==> config.mk <==
export PLATFORM = asap7
export DESIGN_NAME = cpu_cycle_sequencer
export DESIGN_NICKNAME = d
export VERILOG_FILES = /design/src/rtl/cpu_seq_pkg.sv /design/src/rtl/cpu_seq_rom.sv /design/src/rtl/cpu_cycle_sequencer.sv
export SDC_FILE = /design/constraint.sdc
export NUM_CORES = 1
export LEC_CHECK = 0
export BUFFER_PORTS_ARGS = -buffer_cell BUFx2_ASAP7_75t_R
export CAP_MARGIN = 20
export CORE_UTILIZATION = 29
export CORNER = WC
export DETAILED_ROUTE_END_ITERATION = 6
export PLACE_DENSITY = 0.53
export REMOVE_ABC_BUFFERS = 1
export SETUP_SLACK_MARGIN = 15.0
export SYNTH_ARGS = -nofsm -noshare
export SYNTH_HDL_FRONTEND = slang
export SYNTH_SLANG_ARGS = --single-unit
export TNS_END_PERCENT = 100
==> constraint.sdc <==
# times in ps, capacitances in fF
create_clock -name sys_clock -period 478 [get_ports sys_clock]
set_clock_uncertainty 15 [all_clocks]
set_input_delay 23.9 -clock sys_clock [delete_from_list [all_inputs] [get_ports sys_clock]]
set_output_delay 23.9 -clock sys_clock [all_outputs]
set_load 1 [all_outputs]
==> src/rtl/cpu_seq_pkg.sv <==
// -----------------------------------------------------------------------------
// cpu_seq_pkg
// Shared definitions for the CPU cycle sequencer: opcode constants, control
// word bit indices, control words, and the sequencer state encoding.
// Optional feature macro: CPU_SEQ_ILLEGAL_TRAP_EN (adds the HALT state).
// -----------------------------------------------------------------------------
package cpu_seq_pkg;

    // Recognised opcodes
    localparam logic [7:0] OP_NOP     = 8'hEA;
    localparam logic [7:0] OP_LDA_IMM = 8'hA9;
    localparam logic [7:0] OP_JMP_ABS = 8'h4C;
    localparam logic [7:0] OP_LDA_ABS = 8'hAD;

    // Control word bit indices (bits 6-7 reserved, always 0)
    localparam int CB_PC_INC   = 0;
    localparam int CB_ADL_LD   = 1;
    localparam int CB_ADH_LD   = 2;
    localparam int CB_A_LD     = 3;
    localparam int CB_ADDR_ABS = 4;
    localparam int CB_PC_LD    = 5;

    // Control word driven during the opcode fetch cycle
    localparam logic [7:0] FETCH_WORD = 8'h01 << CB_PC_INC;
    localparam logic [7:0] IDLE_WORD  = 8'h00;

    // Per-opcode execute words
    localparam logic [7:0] CW_LDA_IMM_C1 = 8'h09;  // PC_INC | A_LD
    localparam logic [7:0] CW_JMP_C1     = 8'h03;  // PC_INC | ADL_LD
    localparam logic [7:0] CW_JMP_C2     = 8'h24;  // ADH_LD | PC_LD
    localparam logic [7:0] CW_LDA_ABS_C1 = 8'h03;  // PC_INC | ADL_LD
    localparam logic [7:0] CW_LDA_ABS_C2 = 8'h05;  // PC_INC | ADH_LD
    localparam logic [7:0] CW_LDA_ABS_C3 = 8'h18;  // A_LD | ADDR_ABS

    typedef enum logic [1:0] {
        ST_FETCH = 2'd0,
        ST_EXEC  = 2'd1
`ifdef CPU_SEQ_ILLEGAL_TRAP_EN
        ,
        ST_HALT  = 2'd2
`endif
    } seq_state_t;

endpackage

==> src/rtl/cpu_seq_rom.sv <==
// -----------------------------------------------------------------------------
// cpu_seq_rom
// Combinational microcode table. For an (opcode, cycle) pair returns the
// control word of that cycle, whether that cycle is the opcode's last, and
// whether the opcode is recognised. Unrecognised opcodes decode as NOP.
// Ports:
//   i_ir     [7:0]       opcode
//   i_cycle  [CYC_W-1:0] cycle index being looked up (1..)
//   o_ctrl   [7:0]       control word for that cycle
//   o_last               1 when i_cycle is the last cycle of i_ir
//   o_known              1 when i_ir is a recognised opcode
// -----------------------------------------------------------------------------
module cpu_seq_rom
    import cpu_seq_pkg::*;
#(
    parameter int CYC_W = 3
) (
    input  logic [7:0]       i_ir,
    input  logic [CYC_W-1:0] i_cycle,
    output logic [7:0]       o_ctrl,
    output logic             o_last,
    output logic             o_known
);

    // NOTE: every output gets a default before the case so no path leaves it
    // unassigned; otherwise synthesis would infer a latch.
    always_comb begin
        o_ctrl  = IDLE_WORD;
        o_last  = 1'b1;
        o_known = 1'b1;
        case (i_ir)
            OP_NOP: ;
            OP_LDA_IMM: begin
                if (int'(i_cycle) == 1) o_ctrl = CW_LDA_IMM_C1;
            end
            OP_JMP_ABS: begin
                case (int'(i_cycle))
                    1: begin o_ctrl = CW_JMP_C1; o_last = 1'b0; end
                    2: o_ctrl = CW_JMP_C2;
                    default: ;
                endcase
            end
            OP_LDA_ABS: begin
                case (int'(i_cycle))
                    1: begin o_ctrl = CW_LDA_ABS_C1; o_last = 1'b0; end
                    2: begin o_ctrl = CW_LDA_ABS_C2; o_last = 1'b0; end
                    3: o_ctrl = CW_LDA_ABS_C3;
                    default: ;
                endcase
            end
            default: o_known = 1'b0;
        endcase
    end

endmodule

==> src/rtl/cpu_cycle_sequencer.sv <==
// -----------------------------------------------------------------------------
// cpu_cycle_sequencer
// T-state sequencer: latches the opcode in cycle 0, then steps through the
// execute cycles emitting a registered control word per cycle. State only
// advances on sys_clock edges with clk_ph2=1 and rdy=1.
// Optional feature macro: CPU_SEQ_ILLEGAL_TRAP_EN -- unknown opcodes raise
// illegal and park the sequencer in HALT until reset. Without it, unknown
// opcodes run as NOP and illegal is tied low.
// Ports:
//   sys_clock           system clock (rising edge)
//   rst                 synchronous active-low reset
//   clk_ph2             phase-2 enable
//   rdy                 ready, 0 stalls
//   ir_in   [7:0]       opcode from data bus (sampled in cycle 0)
//   cycle   [CYC_W-1:0] current T-state
//   ir      [7:0]       instruction register
//   ctrl    [CTRL_W-1:0] control word for current cycle (bits >7 are 0)
//   sync                1 during opcode fetch (cycle 0)
//   illegal             unrecognised opcode trapped
// -----------------------------------------------------------------------------
module cpu_cycle_sequencer
    import cpu_seq_pkg::*;
#(
    parameter  int CTRL_W  = 16,   // must be >= 8
    parameter  int MAX_CYC = 7,
    localparam int CYC_W   = $clog2(MAX_CYC + 1)
) (
    input  logic              sys_clock,
    input  logic              rst,
    input  logic              clk_ph2,
    input  logic              rdy,
    input  logic [7:0]        ir_in,
    output logic [CYC_W-1:0]  cycle,
    output logic [7:0]        ir,
    output logic [CTRL_W-1:0] ctrl,
    output logic              sync,
    output logic              illegal
);

    seq_state_t       r_state;
    logic [CYC_W-1:0] r_cycle;
    logic [7:0]       r_ir;
    logic [7:0]       r_ctrl;
    logic             r_sync;
    logic             r_last;   // the cycle now in progress is the last one

    logic [7:0]       w_rom_ir;
    logic [CYC_W-1:0] w_nxt_cyc;
    logic [7:0]       w_rom_ctrl;
    logic             w_rom_last;
    logic             w_known;
    logic             w_nxt_last;

    // The table is always looked up one cycle ahead: during fetch the opcode
    // still sits on the bus, afterwards it comes from the instruction register.
    assign w_rom_ir   = (r_state == ST_FETCH) ? ir_in : r_ir;
    assign w_nxt_cyc  = r_cycle + CYC_W'(1);
    // Reaching MAX_CYC ends the instruction even if the table says otherwise.
    assign w_nxt_last = w_rom_last | (int'(w_nxt_cyc) == MAX_CYC);

    cpu_seq_rom #(.CYC_W(CYC_W)) u_rom (
        .i_ir    (w_rom_ir),
        .i_cycle (w_nxt_cyc),
        .o_ctrl  (w_rom_ctrl),
        .o_last  (w_rom_last),
        .o_known (w_known)
    );

`ifdef CPU_SEQ_ILLEGAL_TRAP_EN
    logic r_illegal;
    assign illegal = r_illegal;
`else
    logic w_unused_known;
    assign w_unused_known = w_known;
    assign illegal        = 1'b0;
`endif

    // NOTE: state registers use non-blocking assignments so every register
    // samples pre-edge values regardless of statement order.
    always_ff @(posedge sys_clock) begin
        if (!rst) begin
            r_state <= ST_FETCH;
            r_cycle <= '0;
            r_ir    <= OP_NOP;
            r_ctrl  <= IDLE_WORD;   // fetch word appears only after first update
            r_sync  <= 1'b1;
            r_last  <= 1'b0;
`ifdef CPU_SEQ_ILLEGAL_TRAP_EN
            r_illegal <= 1'b0;
`endif
        end else if (clk_ph2 && rdy) begin
            case (r_state)
                ST_FETCH: begin
                    r_ir    <= ir_in;
                    r_cycle <= CYC_W'(1);
                    r_sync  <= 1'b0;
`ifdef CPU_SEQ_ILLEGAL_TRAP_EN
                    if (!w_known) begin
                        r_state   <= ST_HALT;
                        r_ctrl    <= IDLE_WORD;
                        r_last    <= 1'b0;
                        r_illegal <= 1'b1;
                    end else
`endif
                    begin
                        r_state <= ST_EXEC;
                        r_ctrl  <= w_rom_ctrl;
                        r_last  <= w_nxt_last;
                    end
                end
                ST_EXEC: begin
                    if (r_last) begin
                        r_state <= ST_FETCH;
                        r_cycle <= '0;
                        r_ctrl  <= FETCH_WORD;
                        r_sync  <= 1'b1;
                        r_last  <= 1'b0;
                    end else begin
                        r_cycle <= w_nxt_cyc;
                        r_ctrl  <= w_rom_ctrl;
                        r_last  <= w_nxt_last;
                    end
                end
`ifdef CPU_SEQ_ILLEGAL_TRAP_EN
                ST_HALT: ;  // parked until reset
`endif
                default: begin
                    r_state <= ST_FETCH;
                    r_cycle <= '0;
                    r_ctrl  <= FETCH_WORD;
                    r_sync  <= 1'b1;
                    r_last  <= 1'b0;
                end
            endcase
        end
    end

    assign cycle = r_cycle;
    assign ir    = r_ir;
    assign ctrl  = CTRL_W'(r_ctrl);
    assign sync  = r_sync;

endmodule

==> results of run 1 <==
[per-stage QoR]
stage          setup WS, ps  instances  instance area, um2  hold WS (ps)
3_5_place_dp          56.57        221               19.13         67.45
6_report              54.81        234               20.12         9.616
2_1_floorplan         65.71        137               15.37         13.87
4_1_cts               50.39        234               20.12         7.301
3_3_place_gp          67.84        221               19.13         67.22
5_1_grt               40.54        234               20.12         6.593
[worst reg2reg max path: cells and delay by family, from the launching register on]
kind | cells | stage delay [ps]
flops | 1 | 131
buf+inv | 1 | 61
compound gates | 4 | 220
[state kept, by name, indices dropped and copies added, names as in the netlist]
signal and count:
r_state 1, r_ctrl 6, sync 1, r_last 1
cycle 3, ir 8
[path summary, 6_finish.rpt]
path,startpoint,cells past startpoint,endpoint,slack (ps)
worst max register to register,r_state[0],5,r_ctrl[1],55
worst max-delay path,r_state[0],5,r_ctrl[1],55
worst min-delay path,ir_in[2],3,ir[2],10
worst min register to register,r_ctrl[2],2,r_ctrl[2],87
[kinds of logic (layout without fill, tap and decap cells)]
kind of cell    count (synthesis)  after routing  synth area share, %
compound gates                 39             39                26.39
buf+inv                        51             74                18.01
flops                          20             20                35.30
other cells                     1             11               0.2648
simple gates                   36             36                20.04
[what timing repair did]
action,CTS,global route
endpoints found under the setup margin,0,0
hold buffers,9,0
endpoints found under the hold margin,9,0
[routing by layer]
layer  vias to the layer above  part of all wire (%)  wire length [um]  GRT usage [%]
M7                           -                     0                 0              0
M6                           0                     0                 0              0
M5                           0                   6.1                21          1.967
M4                          26                   9.6                33          2.572
M3                          67                    45               155          9.598
M2                         671                    39               134          10.05
M1                         532                     -                 -              -
[synthesized netlist by cell type]
cell	count
OA221x2	1
AND4x1	2
INVx1	30
AO22x1	1
AND3x1	7
OR4x1	1
AND5x1	1
BUFx2	17
NOR2x1	2
DFFHQNx1	20
OR3x1	1
AND4x2	1
AO32x2	1
OAI21x1	2
OA21x2	9
INVx3	1
BUFx5	1
AO21x1	8
AND2x4	1
AO33x2	1
AO32x1	7
TIELOx1	1
BUFx3	1
OR2x2	5
OA211x2	9
BUFx6f	1
NAND2x1	6
AND2x2	9
[area by class of cell]
cell class | count | area (um2) | area share (%)
tie | 11 | 0.4811 | 2.391
clock buffer | 4 | 0.3353 | 1.667
timing repair buffer | 39 | 2.843 | 14.13
multi-input combinational | 75 | 7.669 | 38.12
tap | 54 | 1.575 | 7.826
sequential | 20 | 5.832 | 28.99
inverter | 31 | 1.385 | 6.884
[power by group through the flow]
stage / registers (W) / clock network [W] / logic, W
2_1_floorplan: 0.0000443 / 0 / 0.0000106
3_3_place_gp: 0.0000445 / 0 / 0.0000157
3_5_place_dp: 0.0000445 / 0 / 0.0000158
4_1_cts: 0.0000429 / 0.0000208 / 0.0000168
5_1_grt: 0.0000431 / 0.0000213 / 0.0000178
6_report: 0.0000429 / 0.0000200 / 0.0000167
==> out/results.tsv, run 1 <==
stage	metric	value	unit
synth	mapped cell area	16.52	um2
floorplan	die area	91.15	um2
detailed_routing	DRC Markers	0	
hold_path	Hold Path Class	input port to flop	
worst_setup_path	Startpoint Class	flop	
worst_setup_path	Worst path max stage delay	131	ps
finish	commonest non-fill, non-tap cell in the layout	BUFx2	
cts	TritonCTS Buffers	3	
worst_setup_path	CP required	534	ps
timing	Max transition margin	56.04	%
detailed_routing	1st-iter DRT viols	17	
timing	Fin Setup TNS	0	ps
cts	htree depth	1	
timing	RSZ-0062 raised after global routing	no	
global_routing	first-pass GRT wire length	575	um
power_and_ir_drop	Internal	0.00005776	W
worst_setup_path	Setup Crit Path Kind	flop to flop	
worst_setup_path	crit-path max FO	9	
floorplan	row count	27	
timing	final hold violation count	0	
global_routing	vias in the first global route	1328	
timing	final slew viol count	0	
worst_setup_path	Largest delay share family, worst path	compound AO/OA/AOI/OAI gates	
placed_design	routability cong.	0.4921	
power_and_ir_drop	Gate power share	20.9	%
synth	Mean Syn Cell Area	0.1124	um2
floorplan	initial core utilization	30.19	%
power_and_ir_drop	Seq pwr share	53.9	%
detailed_routing	final WL	345	um
floorplan	core area	54.72	um2
cts	clk buf depth	2	
power_and_ir_drop	Pwr Total	0.00007960	W
synth	Synth top area share	35.30	%
cts	clock latency on the worst-skew pair	70	ps
detailed_routing	wire per inst	1.474	um
synth	synthesis warning total	1	
timing	Tcrit/Tclk final	88.53	%
power_and_ir_drop	sw frac	27.14	%
synth	#FFs+latches synth	20	
timing	Worst-Margin Slew	140.7	ps
finish	most frequent cells in the layout	42 x BUFx2, 30 x INVx1, 20 x DFFHQNx1	
run	number of max-cap violations	0	
synth	sequential fraction of the synthesis area	35.30	%
placed_design	Buffers on Ports	29	
status	status	complete, no violations	
floorplan	Die W	9.547	um
timing	FMAX	2.363	GHz
cts	cts repair resizes	0	
floorplan	die height	9.547	um
finish	layout cell share with drive strength beyond 1	45.00	%
finish	fillers	283	
timing	Setup violations, final	0	
worst_setup_path	Setup crit end kind	flop	
floorplan	Ports	41	
global_routing	largest net degree at the start of global routing	22	
finish	Syn-to-layout area delta	21.80	%
global_routing	Total GRT Usage	4.949	%
global_routing	grt total ovfl	0	
cts	CTS tree	done	
worst_setup_path	CP Buf/Inv Count	1	
finish	fin util	36.77	%
cts	clk sinks	20	
synth	post-synthesis cell type count	28	
timing	Tmin final	423.2	ps
detailed_routing	via count	1296	
cts	clock-pin slew on the worst setup and hold paths	56	ps
power_and_ir_drop	PD cells	3956	nW/um2
synth	main area contributors after synthesis	DFFHQNx1 35%, INVx1 7.9%, BUFx2 7.5%, OA211x2 6.4%, OA21x2 5.6%	
power_and_ir_drop	P_sw	0.00002160	W
cts	Post-CTS Setup Repair Bufs	0	
worst_setup_path	Critical-path top delay cell	DFFHQNx1	
detailed_routing	DRT Pass-1 Iters	4	
power_and_ir_drop	Static Leak	241.1	nW
detailed_routing	vias per cell	5.538	
placed_design	DP HPWL	274.8	um
worst_setup_path	CP Cell Sequence	INVx1 -> AO32x1 -> OA211x2 -> AO21x1 -> AO33x2	
power_and_ir_drop	clock network power share	25.2	%
worst_setup_path	Worst Path Arrival	480	ps
power_and_ir_drop	VDD IR max	0.9879	mV
detailed_routing	Final ANT Viol Nets	0	
synth	Cells after Synth	147	
finish	n_diodes	0	
finish	fin nets	193	
synth	leading area contributor after synthesis	DFFHQNx1	
cts	clk root buf	BUFx2	
Power figures use the tool's default switching activity.
==> run 2, diff against run 1 <==
--- a/config.mk
+++ b/config.mk
@@ -10,10 +10,12 @@
 export CORE_UTILIZATION = 29
 export CORNER = WC
 export DETAILED_ROUTE_END_ITERATION = 6
-export PLACE_DENSITY = 0.53
+export PLACE_DENSITY = 0.51
 export REMOVE_ABC_BUFFERS = 1
 export SETUP_SLACK_MARGIN = 15.0
 export SYNTH_ARGS = -nofsm -noshare
 export SYNTH_HDL_FRONTEND = slang
+export SYNTH_HIERARCHICAL = 1
+export SYNTH_MINIMUM_KEEP_SIZE = 0
 export SYNTH_SLANG_ARGS = --single-unit
 export TNS_END_PERCENT = 100
==> run 2 against run 1 <==
The run now ends with setup timing unresolved. Non-clock buffer count grew 11. Largest cell class unchanged. Combinational power grew 33%. Fmax shrank 17%. Wire length grew 9.0%. Clock power shrank 10%. Sequential cell count grew 2. Critical path type unchanged. Clock-buffer cell count shrank 1. Power grew 8.7%. Die area grew 17%. Worst setup slack lost 85 ps. Global-route usage shrank 0.46 points.
==> out/results.tsv, run 2 <==
stage	metric	value	unit	change
status	status	finished, violations left		was complete, no violations
status	failing checks	setup timing		
power_and_ir_drop	Static Leak	287.7	nW	was 241.1 nW
timing	final hold violation count	0		unchanged
worst_setup_path	CP Buf/Inv Count	3		was 1
detailed_routing	Final ANT Viol Nets	0		unchanged
finish	fin nets	229		was 193
timing	Setup violations, final	6		was 0
cts	CTS tree	done		unchanged
power_and_ir_drop	P_sw	0.00002522	W	was 0.00002160 W
detailed_routing	wire per inst	1.367	um	was 1.474 um
timing	RSZ-0062 raised after global routing	yes		was no
floorplan	initial core utilization	29.89	%	was 30.19%
cts	TritonCTS Buffers	3		unchanged
detailed_routing	WL M2	154	um	was 134 um
global_routing	first-pass GRT wire length	617	um	was 575 um
power_and_ir_drop	Gate power share	25.7	%	was 20.9%
power_and_ir_drop	Pwr Total	0.00008656	W	was 0.00007960 W
detailed_routing	final WL	376	um	was 345 um
synth	mapped cell area	20.00	um2	was 16.52 um2
cts	clock latency on the worst-skew pair	71	ps	was 70 ps
floorplan	die height	10.31	um	was 9.547 um
finish	fillers	365		was 283
global_routing	Total GRT Usage	4.494	%	was 4.949%
run	number of max-cap violations	0		unchanged
placed_design	DP Cell Count	262		was 221
finish	register area	6.415	um2	was 5.832 um2
finish	Post-Layout Cell Count	275		was 234
worst_setup_path	Critical-path top delay cell	DFFHQNx1		unchanged
synth	Mean Syn Cell Area	0.1130	um2	was 0.1124 um2
cts	clk root buf	BUFx2		unchanged
cts	clock-pin slew on the worst setup and hold paths	58	ps	was 56 ps
finish	most frequent cells in the layout	51 x BUFx2, 32 x INVx1, 22 x DFFHQNx1		was 42 x BUFx2, 30 x INVx1, 20 x DFFHQNx1
worst_setup_path	crit-path max FO	4		was 9
power_and_ir_drop	PD cells	3598	nW/um2	was 3956 nW/um2
finish	layout cell share with drive strength beyond 1	45.58	%	was 45.00%
power_and_ir_drop	clock network power share	20.7	%	was 25.2%
timing	Tcrit/Tclk final	106.4	%	was 88.53%
power_and_ir_drop	sw frac	29.14	%	was 27.14%
detailed_routing	via count	1453		was 1296
power_and_ir_drop	Internal	0.00006105	W	was 0.00005776 W
cts	clk sinks	22		was 20
timing	Worst-Margin Slew	142.3	ps	was 140.7 ps
detailed_routing	M4 wire len	29	um	was 33 um
global_routing	vias in the first global route	1417		was 1328
detailed_routing	DRC Markers	0		unchanged
worst_setup_path	Setup crit end kind	flop		unchanged
synth	Cells after Synth	177		was 147
finish	commonest non-fill, non-tap cell in the layout	BUFx2		unchanged
placed_design	Buffers on Ports	31		was 29
timing	Min Hold Slack	6.192	ps	was 9.616 ps
floorplan	Die W	10.31	um	was 9.547 um
hold_path	Hold Path Class	input port to flop		unchanged
worst_setup_path	Startpoint Class	flop		unchanged
timing	Max transition margin	55.52	%	was 56.04%
worst_setup_path	Worst path max stage delay	107	ps	was 131 ps
worst_setup_path	Largest delay share family, worst path	simple AND/OR/NAND/NOR gates		was compound AO/OA/AOI/OAI gates
worst_setup_path	Worst Path Arrival	546	ps	was 480 ps
floorplan	core area	66.92	um2	was 54.72 um2
timing	final worst slack	-30.54	ps	was 54.81 ps
global_routing	largest net degree at the start of global routing	20		was 22
timing	FMAX	1.966	GHz	was 2.363 GHz
floorplan	row count	30		was 27
detailed_routing	M3 wire len	177	um	was 155 um
power_and_ir_drop	Seq pwr share	53.6	%	was 53.9%
worst_setup_path	Setup Crit Path Kind	flop to flop		unchanged
timing	Tmin final	508.5	ps	was 423.2 ps
global_routing	grt total ovfl	0		unchanged
floorplan	Ports	41		unchanged
cts	htree depth	1		unchanged
floorplan	die area	106.2	um2	was 91.15 um2
detailed_routing	vias per cell	5.284		was 5.538
placed_design	routability cong.	0.4950		was 0.4921
detailed_routing	DRT Pass-1 Iters	3		was 4
synth	synthesis warning total	33		was 1
power_and_ir_drop	VDD IR max	0.8030	mV	was 0.9879 mV
detailed_routing	1st-iter DRT viols	44		was 17
worst_setup_path	CP Cell Sequence	BUFx3 -> AND2x4 -> AO21x1 -> INVx2 -> OR5x2 -> INVx1 -> AND4x2 -> OR2x2 -> AO22x1 -> AND2x2		was INVx1 -> AO32x1 -> OA211x2 -> AO21x1 -> AO33x2
placed_design	DP HPWL	293.7	um	was 274.8 um
worst_setup_path	CP required	516	ps	was 534 ps
finish	n_diodes	0		unchanged
cts	clk buf depth	2		unchanged
timing	final slew viol count	0		unchanged
finish	multi-input logic area	9.827	um2	was 7.669 um2
finish	Syn-to-layout area delta	20.26	%	was 21.80%
finish	fin util	35.95	%	was 36.77%
run 2: path summary, 6_finish.rpt:
| kind | from | endpoint | slack [ps] | cells past startpoint |
|---|---|---|---|---|
| min | ir_in[4] | ir[4] | 6 | 3 |
| max reg2reg | r_state[0] | r_ctrl[3] | -31 | 10 |
| max | r_state[0] | r_ctrl[3] | -31 | 10 |
| min reg2reg | r_ctrl[0] | r_ctrl[0] | 75 | 1 |
run 2: layout make-up:
type / instances / share of cell area (%)
clock buffer: 3 / 0.9091
sequential: 22 / 26.67
tap: 60 / 7.273
tie: 11 / 2.000
inverter: 37 / 7.030
multi-input combinational: 92 / 40.85
timing repair buffer: 50 / 15.27
run 2: repair_timing:
action                                 in CTS  in global routing
hold buffers                                9                  0
pin swaps                                  10                  6
endpoints found under the hold margin      16                  0
setup buffers                               1                  0
setup endpoints to repair                   7                  7
gates resized for setup                     3                  2
gates cloned                                0                  0
run 2: worst min-delay path: cells and delay by family:
family          cells  cell delay [ps]
compound gates      1               47
buf+inv             2               51
run 2: power groups by stage:
stage / clock network (W) / logic [W] / registers [W]
after floorplan: 0 / 0.0000135 / 0.0000488
after global placement: 0 / 0.0000209 / 0.0000482
after detailed placement: 0 / 0.0000209 / 0.0000482
after CTS: 0.0000187 / 0.0000223 / 0.0000464
after global routing: 0.0000198 / 0.0000237 / 0.0000466
final: 0.0000180 / 0.0000222 / 0.0000464
run 2: through the flow:
step / setup TNS, ps / worst slack [ps] / area (um2)
floorplan: -218.7 / -52.20 / 18.31
global placement: -63.81 / -21.96 / 22.99
detailed placement: -81.17 / -26.82 / 22.99
CTS: -104.6 / -30.88 / 23.98
global route: -180.7 / -43.34 / 24.06
finish: -100.9 / -30.54 / 24.06
run 2: routing by layer:
metal / global-route usage, % / up-vias / share of wire (%)
M7: 0 / - / 0
M6: 0 / 0 / 0
M5: 1.441 / 0 / 3.7
M4: 2.320 / 22 / 7.7
M3: 8.821 / 60 / 47
M2: 9.308 / 751 / 41
M1: - / 620 / -
==> run 3, diff against run 2 <==
--- a/config.mk
+++ b/config.mk
@@ -10,6 +10,7 @@
 export CORE_UTILIZATION = 29
 export CORNER = WC
 export DETAILED_ROUTE_END_ITERATION = 6
+export HOLD_SLACK_MARGIN = 12.0
 export PLACE_DENSITY = 0.51
 export REMOVE_ABC_BUFFERS = 1
 export SETUP_SLACK_MARGIN = 15.0
==> run 3 against run 2 <==
The run still ends with setup timing unresolved. Via count rose by 0.34%. Power rose by 0.41%. Worst hold slack better by 13 ps. Sequential share of layout area shrank 0.24 points. Register-to-register slack barely moved. Design area grew 0.91%. Highest routed layer unchanged.
==> out/results.tsv, run 3 (synthesized netlist as in run 2, its figures left out) <==
stage	metric	value	unit	change
status	status	finished, violations left		unchanged
status	failing checks	setup timing		unchanged
floorplan	die height	10.31	um	unchanged
detailed_routing	Final ANT Viol Nets	0		unchanged
placed_design	DP HPWL	293.7	um	unchanged
global_routing	largest net degree at the start of global routing	20		unchanged
timing	Worst-Margin Slew	142.2	ps	was 142.3 ps
detailed_routing	DRT Pass-1 Iters	3		unchanged
cts	clk root buf	BUFx2		unchanged
cts	clk buf depth	2		unchanged
finish	commonest non-fill, non-tap cell in the layout	BUFx2		unchanged
finish	fin nets	232		was 229
floorplan	Die W	10.31	um	unchanged
floorplan	die area	106.2	um2	unchanged
power_and_ir_drop	PD cells	3580	nW/um2	was 3598 nW/um2
power_and_ir_drop	Pwr Total	0.00008692	W	was 0.00008656 W
detailed_routing	final WL	377	um	was 376 um
global_routing	vias in the first global route	1415		was 1417
cts	clk sinks	22		unchanged
power_and_ir_drop	P_sw	0.00002534	W	was 0.00002522 W
worst_setup_path	crit-path max FO	4		unchanged
timing	FMAX	1.965	GHz	was 1.966 GHz
cts	clock-pin slew on the worst setup and hold paths	58	ps	about the same
finish	layout cell share with drive strength beyond 1	46.33	%	was 45.58%
hold_path	Hold Path Class	input port to flop		unchanged
floorplan	initial core utilization	29.89	%	unchanged
timing	Max transition margin	55.56	%	was 55.52%
global_routing	Total GRT Usage	4.494	%	unchanged
worst_setup_path	R2R depth	10		unchanged
power_and_ir_drop	clock network power share	20.7	%	about the same
global_routing	grt total ovfl	0		unchanged
timing	final slew viol count	0		unchanged
timing	final worst slack	-30.78	ps	was -30.54 ps
finish	Post-Layout Cell Count	278		was 275
worst_setup_path	CP required	516	ps	about the same
finish	Syn-to-layout area delta	21.35	%	was 20.26%
detailed_routing	wire per inst	1.356	um	was 1.367 um
power_and_ir_drop	sw frac	29.15	%	was 29.14%
global_routing	first-pass GRT wire length	617	um	unchanged
power_and_ir_drop	Seq pwr share	53.4	%	was 53.6%
placed_design	Buffers on Ports	31		unchanged
worst_setup_path	Setup Crit Path Kind	flop to flop		unchanged
cts	TritonCTS Buffers	3		unchanged
power_and_ir_drop	Gate power share	25.9	%	was 25.7%
hold_path	WHS Path Cells	3		unchanged
finish	fin util	36.27	%	was 35.95%
power_and_ir_drop	Internal	0.00006129	W	was 0.00006105 W
floorplan	Ports	41		unchanged
timing	RSZ-0062 raised after global routing	yes		unchanged
power_and_ir_drop	Static Leak	290.6	nW	was 287.7 nW
timing	Setup violations, final	6		unchanged
finish	post-route cell area	24.28	um2	was 24.06 um2
run	number of max-cap violations	0		unchanged
cts	clock latency on the worst-skew pair	71	ps	about the same
detailed_routing	DRC Markers	0		unchanged
timing	Tcrit/Tclk final	106.4	%	about the same
cts	htree depth	1		unchanged
cts	CTS tree	done		unchanged
finish	most frequent cells in the layout	54 x BUFx2, 32 x INVx1, 22 x DFFHQNx1		was 51 x BUFx2, 32 x INVx1, 22 x DFFHQNx1
detailed_routing	vias per cell	5.245		was 5.284
floorplan	row count	30		unchanged
power_and_ir_drop	VDD IR max	0.8053	mV	was 0.8030 mV
placed_design	DP Cell Count	262		unchanged
placed_design	routability cong.	0.4950		unchanged
detailed_routing	1st-iter DRT viols	23		was 44
placed_design	Placement Cell Area	22.99	um2	unchanged
worst_setup_path	Startpoint Class	flop		unchanged
worst_setup_path	Worst Path Arrival	547	ps	was 546 ps
worst_setup_path	Setup crit end kind	flop		unchanged
detailed_routing	via count	1458		was 1453
floorplan	core area	66.92	um2	unchanged
timing	Tmin final	508.8	ps	was 508.5 ps
finish	n_diodes	0		unchanged
timing	final hold violation count	0		unchanged
## run 3: critical path: stages (launching register included)
cell and delay (ps):
DFFHQNx1 107, BUFx3 42, AND2x4 27, AO21x1 29, INVx2 14, OR5x2 97, INVx1 20, AND4x2 50
OR2x2 29, AO22x1 30, AND2x2 29
## run 3: repair_timing
| item | CTS | global route |
|---|---|---|
| resized for setup | 3 | 2 |
| gates cloned | 0 | 0 |
| setup buffers | 1 | 0 |
| hold buffers | 12 | 0 |
| pin swaps | 10 | 6 |
| setup endpoints to repair | 7 | 7 |
| hold endpoints to repair | 19 | 0 |
## run 3: through the flow
stage               hold slack (ps)  setup slack, ps  setup TNS (ps)
CTS                           17.60           -30.88          -104.6
global placement              67.79           -21.96          -63.81
detailed placement            67.61           -26.82          -81.17
finish                        18.81           -30.78          -102.1
global route                  15.99           -43.34          -180.7
floorplan                     13.87           -52.20          -218.7
## run 3: worst paths after layout
path,startpoint,end,slack (ps)
min,rst,cycle[0],19
max reg2reg,r_state[0],r_ctrl[3],-31
max,r_state[0],r_ctrl[3],-31
min reg2reg,r_ctrl[0],r_ctrl[0],75
## run 3: cell type report
class / instances / area (um2)
inverters: 37 / 1.691
multi-input cells: 92 / 9.827
tie cells: 11 / 0.4811
flip-flops and latches: 22 / 6.415
fillers: 367 / 42.65
well taps: 60 / 1.750
repair buffers: 53 / 3.893
clock buffers: 3 / 0.2187
## run 3: per-layer routing
| layer | GRT usage [%] | vias up | wire [um] |
|---|---|---|---|
| M4 | 2.320 | 22 | 28 |
| M1 | - | 626 | - |
| M3 | 8.821 | 56 | 177 |
| M5 | 1.441 | 0 | 14 |
| M6 | 0 | 0 | 0 |
| M2 | 9.308 | 754 | 155 |
| M7 | 0 | - | 0 |
## run 3: power by group through the flow
stage | logic (W) | registers, W | clock network [W]
2_1_floorplan | 0.0000135 | 0.0000488 | 0
3_3_place_gp | 0.0000209 | 0.0000482 | 0
3_5_place_dp | 0.0000209 | 0.0000482 | 0
4_1_cts | 0.0000226 | 0.0000464 | 0.0000187
5_1_grt | 0.0000240 | 0.0000466 | 0.0000198
6_report | 0.0000225 | 0.0000464 | 0.0000180
